[src/rtl/rom_reader_pkg.sv]
// Shared types and constants for the rom_reader block.
package rom_reader_pkg;

    // Controller states
    typedef enum logic [1:0] {
        ST_IDLE  = 2'd0,
        ST_RUN   = 2'd1,
        ST_DRAIN = 2'd2
    } state_t;

    // Output buffer depth; also the total number of words that may be
    // outstanding (buffered + in flight from the ROM) at any time.
    localparam int BUF_DEPTH = 2;

    // True when a new read may be issued this cycle. A beat leaving the
    // buffer this cycle frees its slot in time for the new word.
    function automatic logic has_credit(input logic [1:0] occ,
                                        input logic       inflight,
                                        input logic       pop);
        int credit;
        credit = BUF_DEPTH - int'(occ) - int'(inflight) + int'(pop);
        return (credit > 0);
    endfunction

endpackage

[src/rtl/rom_reader_fifo2.sv]
// Two-entry synchronous FIFO holding {last, data} words for the stream
// output. The head word is forced to zero when the FIFO is empty so the
// stream outputs read as zero whenever nothing is valid.
module rom_reader_fifo2
    import rom_reader_pkg::*;
#(
    parameter int W = 9
) (
    input  logic         clk,
    input  logic         rst,
    input  logic         push,
    input  logic [W-1:0] push_data,
    input  logic         pop,
    output logic [W-1:0] head_data,
    output logic         head_valid,
    output logic [1:0]   occupancy
);

    logic [W-1:0] mem_q [BUF_DEPTH];
    logic [W-1:0] mem_d [BUF_DEPTH];
    logic         wr_ptr_q, wr_ptr_d;
    logic         rd_ptr_q, rd_ptr_d;
    logic [1:0]   occ_q, occ_d;
    logic         pop_ok;

    assign pop_ok     = pop && (occ_q != 2'd0);
    assign head_valid = (occ_q != 2'd0);
    assign head_data  = head_valid ? mem_q[rd_ptr_q] : '0;
    assign occupancy  = occ_q;

    // Next-state: write at wr_ptr on push, advance rd_ptr on pop
    always_comb begin
        for (int i = 0; i < BUF_DEPTH; i++) begin
            mem_d[i] = mem_q[i];
            if (push && (wr_ptr_q == i[0])) begin
                mem_d[i] = push_data;
            end
        end
        wr_ptr_d = push   ? ~wr_ptr_q : wr_ptr_q;
        rd_ptr_d = pop_ok ? ~rd_ptr_q : rd_ptr_q;
        occ_d    = occ_q + {1'b0, push} - {1'b0, pop_ok};
    end

    // Storage and pointer registers
    always_ff @(posedge clk) begin
        if (rst) begin
            for (int i = 0; i < BUF_DEPTH; i++) begin
                mem_q[i] <= '0;
            end
            wr_ptr_q <= 1'b0;
            rd_ptr_q <= 1'b0;
            occ_q    <= 2'd0;
        end else begin
            mem_q    <= mem_d;
            wr_ptr_q <= wr_ptr_d;
            rd_ptr_q <= rd_ptr_d;
            occ_q    <= occ_d;
        end
    end

endmodule

[src/rtl/rom_reader.sv]
// Read initiator for a synchronous ROM with 1-cycle read latency.
// Walks a run of addresses on start and streams the words out through a
// two-entry credit-managed buffer. Optional build macro
// ROM_READER_CHECKSUM_EN adds a running modulo-2**DATA_W checksum output.
module rom_reader
    import rom_reader_pkg::*;
#(
    parameter int ADDR_W = 3,
    parameter int DATA_W = 8
) (
    input  logic              clk,
    input  logic              rst,
    input  logic              start,
    input  logic [ADDR_W-1:0] start_addr,
    input  logic [ADDR_W:0]   count,
    output logic              busy,
    output logic              done,
    output logic              rd,
    output logic [ADDR_W-1:0] add,
    input  logic [DATA_W-1:0] rom_data,
    output logic [DATA_W-1:0] out_data,
    output logic              out_valid,
    input  logic              out_ready,
    output logic              out_last
`ifdef ROM_READER_CHECKSUM_EN
    ,
    output logic [DATA_W-1:0] checksum
`endif
);

    state_t            state_q, state_d;
    logic [ADDR_W-1:0] add_q, add_d;
    logic [ADDR_W:0]   remaining_q, remaining_d;
    logic              inflight_q, inflight_d;
    logic              infl_last_q, infl_last_d;
    logic              done_q, done_d;
    logic              pop;
    logic [1:0]        occ;
    logic              can_issue;

    // The word returned by the ROM this cycle goes straight into the buffer
    rom_reader_fifo2 #(
        .W (DATA_W + 1)
    ) u_fifo (
        .clk        (clk),
        .rst        (rst),
        .push       (inflight_q),
        .push_data  ({infl_last_q, rom_data}),
        .pop        (pop),
        .head_data  ({out_last, out_data}),
        .head_valid (out_valid),
        .occupancy  (occ)
    );

    assign pop       = out_valid && out_ready;
    assign can_issue = has_credit(occ, inflight_q, pop);
    assign busy      = (state_q != ST_IDLE);
    assign done      = done_q;
    assign add       = add_q;

    // Next-state, read issue and completion logic
    always_comb begin
        state_d     = state_q;
        add_d       = add_q;
        remaining_d = remaining_q;
        inflight_d  = 1'b0;
        infl_last_d = 1'b0;
        done_d      = 1'b0;
        rd          = 1'b0;
        case (state_q)
            ST_IDLE: begin
                if (start) begin
                    if (count != '0) begin
                        add_d       = start_addr;
                        remaining_d = count;
                        state_d     = ST_RUN;
                    end else begin
                        done_d = 1'b1;
                    end
                end
            end
            ST_RUN: begin
                if (can_issue) begin
                    rd          = 1'b1;
                    add_d       = add_q + 1'b1;
                    remaining_d = remaining_q - 1'b1;
                    inflight_d  = 1'b1;
                    infl_last_d = (remaining_q == {{ADDR_W{1'b0}}, 1'b1});
                    if (remaining_q == {{ADDR_W{1'b0}}, 1'b1}) begin
                        state_d = ST_DRAIN;
                    end
                end
            end
            ST_DRAIN: begin
                if (pop && out_last) begin
                    state_d = ST_IDLE;
                    done_d  = 1'b1;
                end
            end
            default: state_d = ST_IDLE;
        endcase
    end

    // Control registers; reset drops any read still in flight
    always_ff @(posedge clk) begin
        if (rst) begin
            state_q     <= ST_IDLE;
            add_q       <= '0;
            remaining_q <= '0;
            inflight_q  <= 1'b0;
            infl_last_q <= 1'b0;
            done_q      <= 1'b0;
        end else begin
            state_q     <= state_d;
            add_q       <= add_d;
            remaining_q <= remaining_d;
            inflight_q  <= inflight_d;
            infl_last_q <= infl_last_d;
            done_q      <= done_d;
        end
    end

`ifdef ROM_READER_CHECKSUM_EN
    logic [DATA_W-1:0] checksum_q, checksum_d;

    assign checksum = checksum_q;

    // Running sum of accepted beats, cleared when a start is accepted
    always_comb begin
        checksum_d = checksum_q;
        if ((state_q == ST_IDLE) && start) begin
            checksum_d = '0;
        end else if (pop) begin
            checksum_d = checksum_q + out_data;
        end
    end

    // Checksum register
    always_ff @(posedge clk) begin
        if (rst) begin
            checksum_q <= '0;
        end else begin
            checksum_q <= checksum_d;
        end
    end
`endif

endmodule

[config.mk]
export PLATFORM = ihp-sg13g2
export DESIGN_NAME = rom_reader
export DESIGN_NICKNAME = d
export VERILOG_FILES = /design/src/rtl/rom_reader_pkg.sv /design/src/rtl/rom_reader_fifo2.sv /design/src/rtl/rom_reader.sv
export SDC_FILE = /design/constraint.sdc
export NUM_CORES = 1
export LEC_CHECK = 0
export BUFFER_PORTS_ARGS = -buffer_cell sg13g2_buf_2
export CAP_MARGIN = 10
export CELL_PAD_IN_SITES_DETAIL_PLACEMENT = 0
export CELL_PAD_IN_SITES_GLOBAL_PLACEMENT = 1
export CORE_AREA = 20 20 114 117
export CTS_BUF_LIST = sg13g2_buf_2 sg13g2_buf_4 sg13g2_buf_8
export CTS_CLUSTER_SIZE = 4
export DETAILED_ROUTE_END_ITERATION = 8
export DIE_AREA = 0 0 134 137
export PLACE_DENSITY = 0.76
export SYNTH_ARGS = -nofsm -noshare
export SYNTH_HDL_FRONTEND = slang
export SYNTH_HIERARCHICAL = 1
export SYNTH_SLANG_ARGS = --single-unit
[constraint.sdc]
create_clock -name clk -period 1.6 [get_ports clk]
set_input_delay 0.32 -clock clk [delete_from_list [all_inputs] [get_ports clk]]
set_output_delay 0.32 -clock clk [all_outputs]
set_load 0.01 [all_outputs]
==> run summary, run 1 <==
The share of layout cells above drive strength 1 came out at 19.80%. In the final timing run, aggregate negative setup slack is 0 ps. The DRC violation total after the first TritonRoute iteration is 58.

The repair_antennas step left the layout with diodes totalling 0. The level count of the clock H-tree came out at 3. The layout overhead on the synthesized area is 19.62%. For the finished layout, the period the worst path requires is 1416 ps. The clock slew seen by the registers of the worst setup and hold paths came out at 40 ps. Once layout is complete, the utilization of the core stands at 47.82%. STA puts the critical path data arrival time at 1100 ps. In this run the critical register-to-register path is launched from u_fifo/occupancy[1]$_SDFF_PP0_. The clock skew after layout is 2.224 ps. The number of violations of the max-capacitance limit came out at 0. The fmax is 0.7063 GHz. The average routed wire per standard cell is 20.01 um.

By area, the combinational part of the netlist is dominated by simple AND/OR/NAND/NOR gates. The total leakage power is 286.3 nW. After detailed routing, no signal wire sits above Metal4. For this design, the CTS-stage hold fixing added 0 buffers. The wire length on Metal3 is 2.860 mm. In this run the core area contains 24 standard-cell rows.

STA classifies the critical path startpoint as a register. The worst path required time came out at 1280 ps. Dividing the detail-routed via count by the number of cells gives 5.238. The share of cell area taken by muxes after synthesis is 1.603%.

The number of antenna violations at the first check in global routing is 0. The share of synthesized area in the top cell type comes to 49.07%. The post-synthesis share of cell area spent on xor and xnor gates came out at 0.4276%. The count of non-filler cells in the finished layout came out at 303. The critical-path cell with the highest stage delay is sg13g2_dfrbpq_1.

The power per cell area came out at 458.1 nW/um^2. The number of pins with negative max-slew slack in the final report came to 0. Summing internal, switching and leakage power gives 1.860 mW. The cell type contributing the most total cell area after synthesis is sg13g2_dfrbpq_1.

The via count of the first global-routing pass is 1,705. The post-synthesis cell count is 217. In this run the horizontal extent of the chip is 134 um. The type of the worst setup path is register to primary output. By area the synthesized netlist is led by sg13g2_dfrbpq_1 (49%), sg13g2_nand2_1 (11%), sg13g2_a21oi_1 (8.0%). The number of buffer cells added on primary ports came out at 34. The most frequent cell on the critical path is sg13g2_inv_1. The final hold violation count came out at 0. Once detailed placement completed, the half-perimeter wirelength came to 4.715 mm. Setup repair after global routing left no endpoint under its margin. The signal on the critical path passes through nor2_2, inv_1, and2_1, a21o_2, nand2_1, inv_1, buf_2. Detailed routing placed a total of 36 um of wire on Metal4. The tapcell count is 0. The count of warnings emitted by yosys came out at 4. The most used flip-flop cell after synthesis is sg13g2_dfrbpq_1. The pin slew with the least headroom to its limit came out at 246.2 ps. Clock tree synthesis selected as its root buffer the cell sg13g2_buf_4.

The final route contains 1,587 vias. The fraction of the mapped netlist area in compound gates came out at 16.99%. The number of placed instances, taps included, is 288. Headroom to the max-slew limit came out at 90.18%. The first-pass GRT wire length came out at 10.04 mm. VDD sags by at most 2.475 mV. The number of buffers between clock root and the deepest sink is 2. TritonCTS built the clock tree. The number of buffers created by CTS is 9. The post-route worst setup slack came out at 184.2 ps. The kind of cell with the highest combined delay along the critical path is simple AND/OR/NAND/NOR gates. The sequential share of the synthesized area is 49.07%. The number of nets in the layout came out at 318. Dividing the final minimum period by the clock period gives 88.49%.

The routed wire length came out at 6.063 mm. The weighted congestion at the end of routability-driven global placement came out at 0.4979. A synthesized cell averages 15.64 um^2. The synthesized netlist devotes 26.14% of its cell area to simple gates. The die area came out at 18,360 um^2.

The stage delay of the slowest cell on the critical path came out at 260 ps. Setup violations remaining at the end of the flow were counted as 0. The area of the core came out at 8491 um^2. The die extent in y is 137 um. The clock latency on the worst-skew pair is 220 ps. The global routing usage summed across all routing layers is 4.905%. The count of boundary I/O pins came out at 35. The worst hold path begins at rst. The maximum fanout count along the critical path came out at 8. For this run, design rule violations remaining after detail routing come to 0. The maximum number of pins on one net before global-route repair is 9. STA classifies the critical path endpoint as a primary output. Sorting the synthesized cells by how often they occur yields sg13g2_nand2_1 (50), sg13g2_dfrbpq_1 (34), sg13g2_a21oi_1 (30). The number of buffers and inverters on the critical path is 3.

The max-fanout violation count is 0. The CTS sink count came out at 34. The distinct cell type count after synthesis is 33. The post-synthesis instance area came out at 3395 um^2. The initial utilization of the core area, before any placement, comes to 39.98%. sg13g2_nand2_1 is the most common cell in the netlist. The most critical setup path has its startpoint at u_fifo/occupancy[1]$_SDFF_PP0_.

The register bit count reported by yosys came out at 34. The iteration count of the initial detailed-routing pass is 4. The flow ran to the end, and the final reports show no timing, DRC or antenna violations. The buffer count from post-CTS setup fixing came out at 0. The setup slack after placement is 343.8 ps. The remaining antenna violation count came out at 0.

The class of the worst hold path is input port to register. The number of gates resized after CTS was 0. The global-route congestion overflow total is 0. For this block, wires on Metal2 add up to 3.166 mm.
-- cell families after synthesis --
group | count (synthesis)
simple gates | 106
flops | 34
mux | 3
xor+xnor | 1
buf+inv | 16
other cells | 2
compound gates | 55
-- layout by cell type (no fill, tap or decap) --
| cell type | count |
|---|---|
| sg13g2_a21oi_1 | 30 |
| sg13g2_buf_1 | 15 |
| sg13g2_a221oi_1 | 2 |
| sg13g2_a21oi_2 | 9 |
| sg13g2_nand4_1 | 1 |
| sg13g2_nand2_1 | 50 |
| sg13g2_nand2_2 | 1 |
| sg13g2_buf_2 | 34 |
| sg13g2_dfrbpq_1 | 34 |
| sg13g2_a22oi_1 | 3 |
| sg13g2_nor2_1 | 15 |
| sg13g2_nor2b_2 | 1 |
| sg13g2_o21ai_1 | 8 |
| sg13g2_mux2_1 | 3 |
| sg13g2_a21o_1 | 2 |
| sg13g2_xor2_1 | 1 |
| sg13g2_nor2_2 | 2 |
| sg13g2_nor4_2 | 1 |
| sg13g2_inv_2 | 1 |
| sg13g2_nor3_2 | 1 |
| sg13g2_a21o_2 | 1 |
| sg13g2_nor4_1 | 3 |
| sg13g2_and2_1 | 5 |
| sg13g2_nand2b_1 | 16 |
| sg13g2_tiehi | 34 |
| sg13g2_and3_1 | 2 |
| sg13g2_nor3_1 | 3 |
| sg13g2_buf_4 | 9 |
| sg13g2_or2_1 | 1 |
| sg13g2_inv_1 | 11 |
| sg13g2_nor2b_1 | 4 |
-- layout make-up --
type / count / area, um^2
Fill cell: 535 / 4431
Multi-Input combinational cell: 165 / 1533
Tie cell: 34 / 246.8
Inverter: 6 / 34.47
Timing Repair Buffer: 49 / 417.3
Sequential cell: 34 / 1666
Clock buffer: 9 / 130.6
Clock inverter: 6 / 32.66
-- flip-flops by register name, summed over array words and instances, names as in the netlist --
register,count
u_fifo/occupancy,2
infl_last_q,1
state_q,2
u_fifo/mem_q,18
done,1
remaining_q,4
u_fifo/rd_ptr_q,1
add,3
u_fifo/wr_ptr_q,1
inflight_q,1
-- worst reg2reg max path: stages (launching register included) --
cell and delay [ps]:
sg13g2_dfrbpq_1 260, sg13g2_nor2_2 70, sg13g2_inv_1 40, sg13g2_and2_1 140, sg13g2_a21o_2 160, sg13g2_a21oi_1 170, sg13g2_a21o_1 160, sg13g2_a221oi_1 110
-- path summary, 6_finish.rpt --
path                                                 endpoint  slack [ps]  depth (start not counted)
worst max-delay path                                       rd         180                          7
worst min-delay path            u_fifo/mem_q[17]$_SDFFE_PP0P_         270                          2
worst min register to register   u_fifo/mem_q[8]$_SDFFE_PP0P_         300                          2
worst max register to register            add[2]$_SDFFE_PP0P_         360                          7
-- power by group --
group	switching [mW]	internal (mW)
logic	0.114	0.0840
registers	0.0282	1.21
clock network	0.210	0.217
-- per-layer routing --
layer / vias up / track usage (%)
Metal1: 886 / -
Metal2: 697 / 11.56
Metal3: 4 / 8.369
Metal4: 0 / 0
Metal5: - / 0
-- stage by stage --
step,hold slack (ps),cell area (um^2)
final,272.1,4061
after global routing,249.9,4061
after CTS,263.0,4061
after detailed placement,289.5,3897
after global placement,287.2,3897
after floorplan,273.2,3627
(Power assumes the default switching activity.)
==> inputs of run 2 (changes only) <==
MAX_ROUTING_LAYER = Metal4   (was default)
==> run 2 against run 1 <==
  * Total power barely moved
  * Combinational power barely moved
  * Cell count did not move
  * Critical path type unchanged
  * Worst setup slack got worse by 1.7 ps
  * Hold slack got worse by 2.1 ps
  * Non-clock buffer count did not move
  * Final area did not move
  * Register-to-register slack barely moved
  * Sequential power barely moved
  * Count of clock-buffer cells in the layout did not move
  * Critical path depth did not move
  * Via count rose by 0.13%
  * Largest power group unchanged
==> run summary, run 2 (same netlist as run 1, synthesis figures left out) <==
The hold-critical path depth came out at 2 (unchanged). The first-pass GRT wire length is 10.04 mm (unchanged). The tapcell count came out at 0 (unchanged). The max-fanout violation count came out at 0 (unchanged). The detailed-route via count came out at 1,589 (+0.13%). The layout overhead on the synthesized area was 19.62% (unchanged). The clock latency on the worst-skew pair was 220 ps (about the same).

The average routed wire per standard cell came out at 20.11 um (+0.48%). The total DRC errors in the routed layout was 0 (unchanged). The share of layout cells above drive strength 1 is 19.80% (unchanged). The number of antenna violations at the first check in global routing came out at 0 (unchanged).

More flip-flops sit in one register than any other, and that register is u_fifo/mem_q. The flip-flop count of the largest register, all copies and words added is 18 (unchanged). The count of boundary I/O pins was 35 (unchanged). The run finished with clean final reports. The CTS sink count is 34 (unchanged). The fill cell instance count of the final layout is 535 (unchanged). In the layout the commonest cells are sg13g2_nand2_1 (50), sg13g2_dfrbpq_1 (34), sg13g2_tiehi (34), sg13g2_buf_2 (34), sg13g2_a21oi_1 (30).

The number of vias per cell is 5.244 (+0.13%). The post-route worst setup slack was 182.5 ps (-1.698 ps). The maximum fanout count along the critical path was 8 (unchanged). Setup repair after global routing left no endpoint under its margin.

The aggregate negative setup slack is 0 ps (unchanged). The level count of the clock H-tree came to 3 (unchanged). STA classifies the critical path endpoint as a primary output. The worst path required time is 1280 ps (about the same). The number of buffers between clock root and the deepest sink came out at 2 (unchanged). The wire length on Metal3 is 2.838 mm (-0.77%). The detailed router used layers up to and including Metal4. The arrival time of the worst setup path came out at 1100 ps (about the same). The post-cts resize count was 0 (unchanged). The total leakage power came out at 286.3 nW (unchanged).

The pin slew with the least headroom to its limit is 255.3 ps (+9.056 ps). The via count of the first global-routing pass came to 1,717 (+0.70%). The endpoint identified for the worst register-to-register timing path is add[2]$_SDFFE_PP0P_. The area of the core came out at 8491 um^2 (unchanged).

The worst setup slack for register-to-register paths came out at 350 ps (about the same). The setup slack after placement is 343.8 ps (unchanged). The global-route congestion overflow total is 0 (unchanged). The final hold violation count came to 0 (unchanged). The maximum number of pins on one net before global-route repair is 9 (unchanged).

The global routing usage summed across all routing layers is 6.792% (+1.9 points). The number of cells on the worst reg-to-reg path came to 7 (unchanged). The routed wire length was 6.092 mm (+0.48%). The fmax came out at 0.7055 GHz (-0.12%). The die area is 18,360 um^2 (unchanged). The power per cell area is 458.3 nW/um^2 (about the same).

The total length of routed Metal4 wires is 28 um (-22%). The remaining antenna violation count came out at 0 (unchanged). The number of pins with negative max-slew slack in the final report is 0 (unchanged). The number of violations of the max-capacitance limit is 0 (unchanged). The clock skew after layout is 3.204 ps (+0.9799 ps). The startpoint class of the critical path is a register. The initial core utilization is 39.98% (unchanged). The weighted congestion at the end of routability-driven global placement came out at 0.6139 (+23%). By startpoint and endpoint, the worst setup path is classified as register to primary output. The peak supply drop came out at 2.473 mV (about the same). TritonCTS built the clock tree. The share of the core filled with cells came out at 47.82% (unchanged). The number of buffers created by CTS is 9 (unchanged). The tree is rooted in a sg13g2_buf_4.

In this run the most critical hold path is launched from rst. The clock slew seen by the registers of the worst setup and hold paths is 40 ps (about the same). The worst max-slew margin expressed relative to the limit came out at 89.82% (-0.36 points). The buffer count from post-CTS setup fixing came out at 0 (unchanged). The final-layout worst hold slack came out at 270.0 ps (-2.101 ps).

The shortest period the worst path allows is 1418 ps (+1.698 ps). The HPWL reported at the end of detailed placement is 4.715 mm (unchanged). The number of buffer cells added on primary ports came out at 34 (unchanged). Tracing the worst setup path back leads to its startpoint at u_fifo/occupancy[1]$_SDFF_PP0_.

The total of endpoints with negative setup slack in the final report came out at 0 (unchanged). The worst setup path endpoint is rd. The share of the cycle needed by the critical path after routing is 88.59% (+0.11 points). The iteration count of the initial detailed-routing pass is 4 (unchanged). The number of antenna cells inserted came out at 0 (unchanged). The die extent in y is 137 um (unchanged). The path class of the tightest hold or removal check is input port to register. The total of hold buffers inserted after clock tree synthesis came to 0 (unchanged). The DRC violation total after the first TritonRoute iteration is 65 (+12%). The die width was 134 um (unchanged). The number of nets in the layout came to 318 (unchanged). The number of rows in the core area is 24 (unchanged). The detailed-routing wirelength on Metal2 came out at 3.225 mm (+1.9%). In this run the critical register-to-register path is launched from u_fifo/occupancy[1]$_SDFF_PP0_. The library cell used most frequently in the layout, excluding fill and tap cells, is sg13g2_nand2_1.
run 2: cell counts in the layout (fill, tap and decap cells not counted):
Identical to the previous run, type by type.
run 2: where the power goes:
part	switching, mW	internal, mW
logic	0.114	0.0839
registers	0.0284	1.21
clock network	0.210	0.217
total	0.353	1.51
run 2: how the worst min path moves through the flow:
stage / slack [ps] / to
after floorplan: 270 / u_fifo/mem_q[8]$_SDFFE_PP0P_
after global placement: 290 / u_fifo/mem_q[6]$_SDFFE_PP0P_
after detailed placement: 290 / u_fifo/mem_q[8]$_SDFFE_PP0P_
after CTS: 260 / u_fifo/mem_q[5]$_SDFFE_PP0P_
after global routing: 250 / u_fifo/mem_q[0]$_SDFFE_PP0P_
final: 270 / u_fifo/mem_q[17]$_SDFFE_PP0P_
run 2: final cells by class:
class / count / area (um^2) / share of cell area (%)
sequential: 34 / 1666 / 41.02
multi-input combinational: 165 / 1533 / 37.76
timing repair buffer: 49 / 417.3 / 10.28
tie: 34 / 246.8 / 6.077
clock buffer: 9 / 130.6 / 3.217
inverter: 6 / 34.47 / 0.8490
clock inverter: 6 / 32.66 / 0.8043
run 2: critical path: stages, from the launching register on:
cell	delay, ps
sg13g2_dfrbpq_1	260
sg13g2_nor2_2	70
sg13g2_inv_1	40
sg13g2_and2_1	140
sg13g2_a21o_2	160
sg13g2_nand2_1	80
sg13g2_inv_1	40
sg13g2_buf_2	80
run 2: metrics by stage:
step                std cells  total power [mW]  area (um^2)
global route              303             1.943         4061
finish                    303             1.861         4061
CTS                       303             1.876         4061
floorplan                 249             1.390         3627
global placement          288             1.448         3897
detailed placement        288             1.448         3897
run 2: layer usage:
layer,GRT usage [%],vias up
Metal5,-,-
Metal4,0,0
Metal3,8.330,4
Metal2,11.61,700
Metal1,-,885
==> inputs of run 3 (changes only) <==
CORE_AREA = 20 20 108 111   (was 20 20 114 117)
CTS_CLUSTER_SIZE = 8   (was 4)
DIE_AREA = 0 0 128 131   (was 0 0 134 137)
PLACE_DENSITY = 0.85   (was 0.76)
REMOVE_ABC_BUFFERS = 1   (was default)
==> run 3 against run 2 <==
  * Via count decreased by 1.6%
  * Clock skew about the same
  * Hold slack improved by 8.0 ps
  * Non-clock buffer count increased by 1
  * Core utilization increased by 5.4 points
  * First-iteration DRC count decreased by 17%
  * Maximum frequency decreased by 2.1%
  * Sequential cell count unchanged
  * Combinational power about the same
  * Clock power decreased by 2%
  * Wire length decreased by 0.84%
  * Sequential share of layout area decreased by 0.073 points
==> run summary, run 3 (same netlist as run 1, synthesis figures left out) <==
The flow ran to the end, and the final reports show no timing, DRC or antenna violations. The tapcell count came to 0 (unchanged). The global routing usage summed across all routing layers is 7.253% (+0.46 points).

In the layout the commonest cells are sg13g2_nand2_1 (50), sg13g2_dfrbpq_1 (34), sg13g2_tiehi (34), sg13g2_buf_2 (34), sg13g2_a21oi_1 (30). The beginning of the critical path is u_fifo/occupancy[1]$_SDFF_PP0_. The number of nets in the layout is 319 (+0.31%). The post-cts resize count is 0 (unchanged). The die width came out at 128 um (-4.5%). The number of buffers and inverters on the critical path was 3 (unchanged). The via count of the first global-routing pass is 1,660 (-3.3%). The number of rows in the core area came to 23 (-4.2%).

Grouping stages by cell kind, the critical path spends the most delay in simple AND/OR/NAND/NOR gates. The worst setup path is launched from a register. The arrival time of the worst setup path came out at 1130 ps (+30 ps). The number of buffer cells added on primary ports is 34 (unchanged). The number of vias per cell is 5.141 (-2.0%). Ranked by flip-flop count, first place goes to u_fifo/mem_q.

The wire length on Metal3 was 2.613 mm (-7.9%). The iteration count of the initial detailed-routing pass came out at 4 (unchanged). The total net switching power came out at 0.3436 mW (-2.6%). The worst max-slew margin expressed relative to the limit was 89.92% (+0.11 points).

The average routed wire per standard cell is 19.87 um (-1.2%). The total length of routed Metal4 wires came out at 80 um (+190%). The TritonCTS clock tree is done.

The stage delay of the slowest cell on the critical path came to 260 ps (about the same). The peak supply drop is 4.905 mV (+98%). The detailed-routing wirelength on Metal2 is 3.347 mm (+3.8%). By instance count, the cell type seen most on the critical path is sg13g2_inv_1. Leaving out fill and tap cells, the most frequent cell in the layout is sg13g2_nand2_1. The startpoint identified for the worst register-to-register timing path is u_fifo/occupancy[1]$_SDFF_PP0_.

The worst setup path is of the register to primary output kind. The total of hold buffers inserted after clock tree synthesis came to 0 (unchanged). The pin slew with the least headroom to its limit came out at 252.6 ps (-2.637 ps). The total of endpoints with negative setup slack in the final report was 0 (unchanged). The count of non-filler cells in the finished layout is 304 (+0.33%).

The weighted congestion at the end of routability-driven global placement was 0.6222 (+1.4%). The detailed-route via count was 1,563 (-1.6%). The DRC violation total after the first TritonRoute iteration came out at 54 (-17%). The die area is 16,770 um^2 (-8.7%). The global-route congestion overflow total is 0 (unchanged). The share of total power consumed by net switching is 18.55% (-0.40 points). The flip-flop count of the largest register, all copies and words added came out at 18 (unchanged).

The initial core utilization is 44.45% (+4.5 points). The internal power summed over all cells came out at 1.509 mW (about the same). Walking the worst path, the cells encountered are nor2_2, inv_1, and2_1, a21o_2, nand2_1, inv_1, buf_2. The CTS sink count is 34 (unchanged). The share of total power in combinational logic is 10.8% (+0.2 points).

STA classifies the critical path endpoint as a primary output. The total leakage power is 233.4 nW (-18%). The fill cell instance count of the final layout is 462 (-14%). The tree is rooted in a sg13g2_buf_4. The number of antenna cells inserted is 0 (unchanged).

The clock power share came out at 22.5% (-0.5 points). The number of buffers between clock root and the deepest sink was 2 (unchanged). Setup repair after global routing left no endpoint under its margin. The storage element area is 1666 um^2 (unchanged). The total instance count after detailed placement came out at 289 (+0.35%). The clock latency on the worst-skew pair is 210 ps (about the same). The max-fanout violation count is 0 (unchanged). The first-pass GRT wire length came out at 9.936 mm (-1.0%). On the critical path, the stage with the largest delay is an instance of sg13g2_dfrbpq_1. The maximum fanout count along the critical path came to 8 (unchanged). The worst setup slack for register-to-register paths came out at 330 ps (-20 ps). The source of the worst hold timing path is rom_data[5]. The count of boundary I/O pins is 35 (unchanged). The proportion of power drawn by flip-flops and latches is 66.7% (+0.3 points).

The power per cell area came out at 455.4 nW/um^2 (-0.63%). The clock slew seen by the registers of the worst setup and hold paths is 40 ps (about the same). The remaining antenna violation count came out at 0 (unchanged). The number of antenna violations at the first check in global routing is 0 (unchanged). The layout overhead on the synthesized area came out at 19.83%.

The fmax is 0.6908 GHz (-2.1%). The number of buffers created by CTS came out at 9 (unchanged). The die extent in y is 131 um (-4.4%).

The routed wire length was 6.041 mm (-0.84%). The final hold violation count is 0 (unchanged). The worst path required time was 1280 ps (about the same). The share of layout cells above drive strength 1 was 19.74% (-0.065 points). The level count of the clock H-tree came out at 3 (unchanged).

The number of pins with negative max-slew slack in the final report is 0 (unchanged). The clock skew after layout was 2.915 ps (-0.2892 ps). The buffer count from post-CTS setup fixing came out at 0 (unchanged). The total DRC errors in the routed layout is 0 (unchanged). The class of the worst hold path is input port to register. The share of the cycle needed by the critical path after routing is 90.47% (+1.9 points).

The maximum number of pins on one net before global-route repair came out at 9 (unchanged). The highest routed metal layer is Metal4. The shortest period the worst path allows came out at 1448 ps (+30.02 ps). The HPWL reported at the end of detailed placement came out at 4.670 mm (-0.97%). The aggregate negative setup slack is 0 ps (unchanged). The number of violations of the max-capacitance limit was 0 (unchanged). The total area of multi-input combinational cells came out at 1533 um^2 (unchanged). The area of the core is 7637 um^2 (-10%).
==> run 3: cell types whose count changed in the layout (fill, tap and decap cells not counted), sizes merged <==
cell / before / now
buf: 58 / 59
==> run 3: power groups by stage <==
stage	Combinational [mW]	Clock [mW]	Sequential [mW]
6_report	0.200	0.418	1.24
4_1_cts	0.200	0.438	1.23
3_5_place_dp	0.198	0	1.25
5_1_grt	0.224	0.474	1.24
3_3_place_gp	0.199	0	1.25
2_1_floorplan	0.117	0	1.25
==> run 3: layer usage <==
layer	global-route usage, %	vias up
Metal3	8.751	14
Metal5	-	-
Metal4	0	0
Metal2	12.61	661
Metal1	-	888
==> run 3: layout make-up <==
cell class | instances | area share (%)
clock buffers | 9 | 3.211
clock inverters | 6 | 0.8029
repair buffers | 50 | 10.44
flip-flops and latches | 34 | 40.95
multi-input cells | 165 | 37.69
tie cells | 34 | 6.066
inverters | 6 | 0.8475
==> run 3: through the flow <==
step	instance area, um^2	power [mW]	worst slack, ps	hold slack [ps]	utilization (%)
2_1_floorplan	3480	1.364	413.8	266.5	-
3_3_place_gp	3905	1.446	360.2	284.0	51.13
3_5_place_dp	3905	1.447	341.9	287.4	51.13
4_1_cts	4068	1.872	134.2	265.4	53.27
5_1_grt	4068	1.936	39.38	261.7	53.27
6_report	4068	1.853	152.5	277.9	53.27
==> run 3: path summary, 6_finish.rpt <==
path / endpoint / cells after the start
min: u_fifo/mem_q[5]$_SDFFE_PP0P_ / 3
max reg2reg: add[0]$_SDFFE_PP0P_ / 8
min reg2reg: u_fifo/mem_q[2]$_SDFFE_PP0P_ / 2
max: rd / 7
==> run 3: worst min-delay path: cells and delay by family <==
family | cells | cell delay (ps)
buffers and inverters | 1 | 60
AND/OR/NAND/NOR | 1 | 30
AO/OA/AOI/OAI | 1 | 50
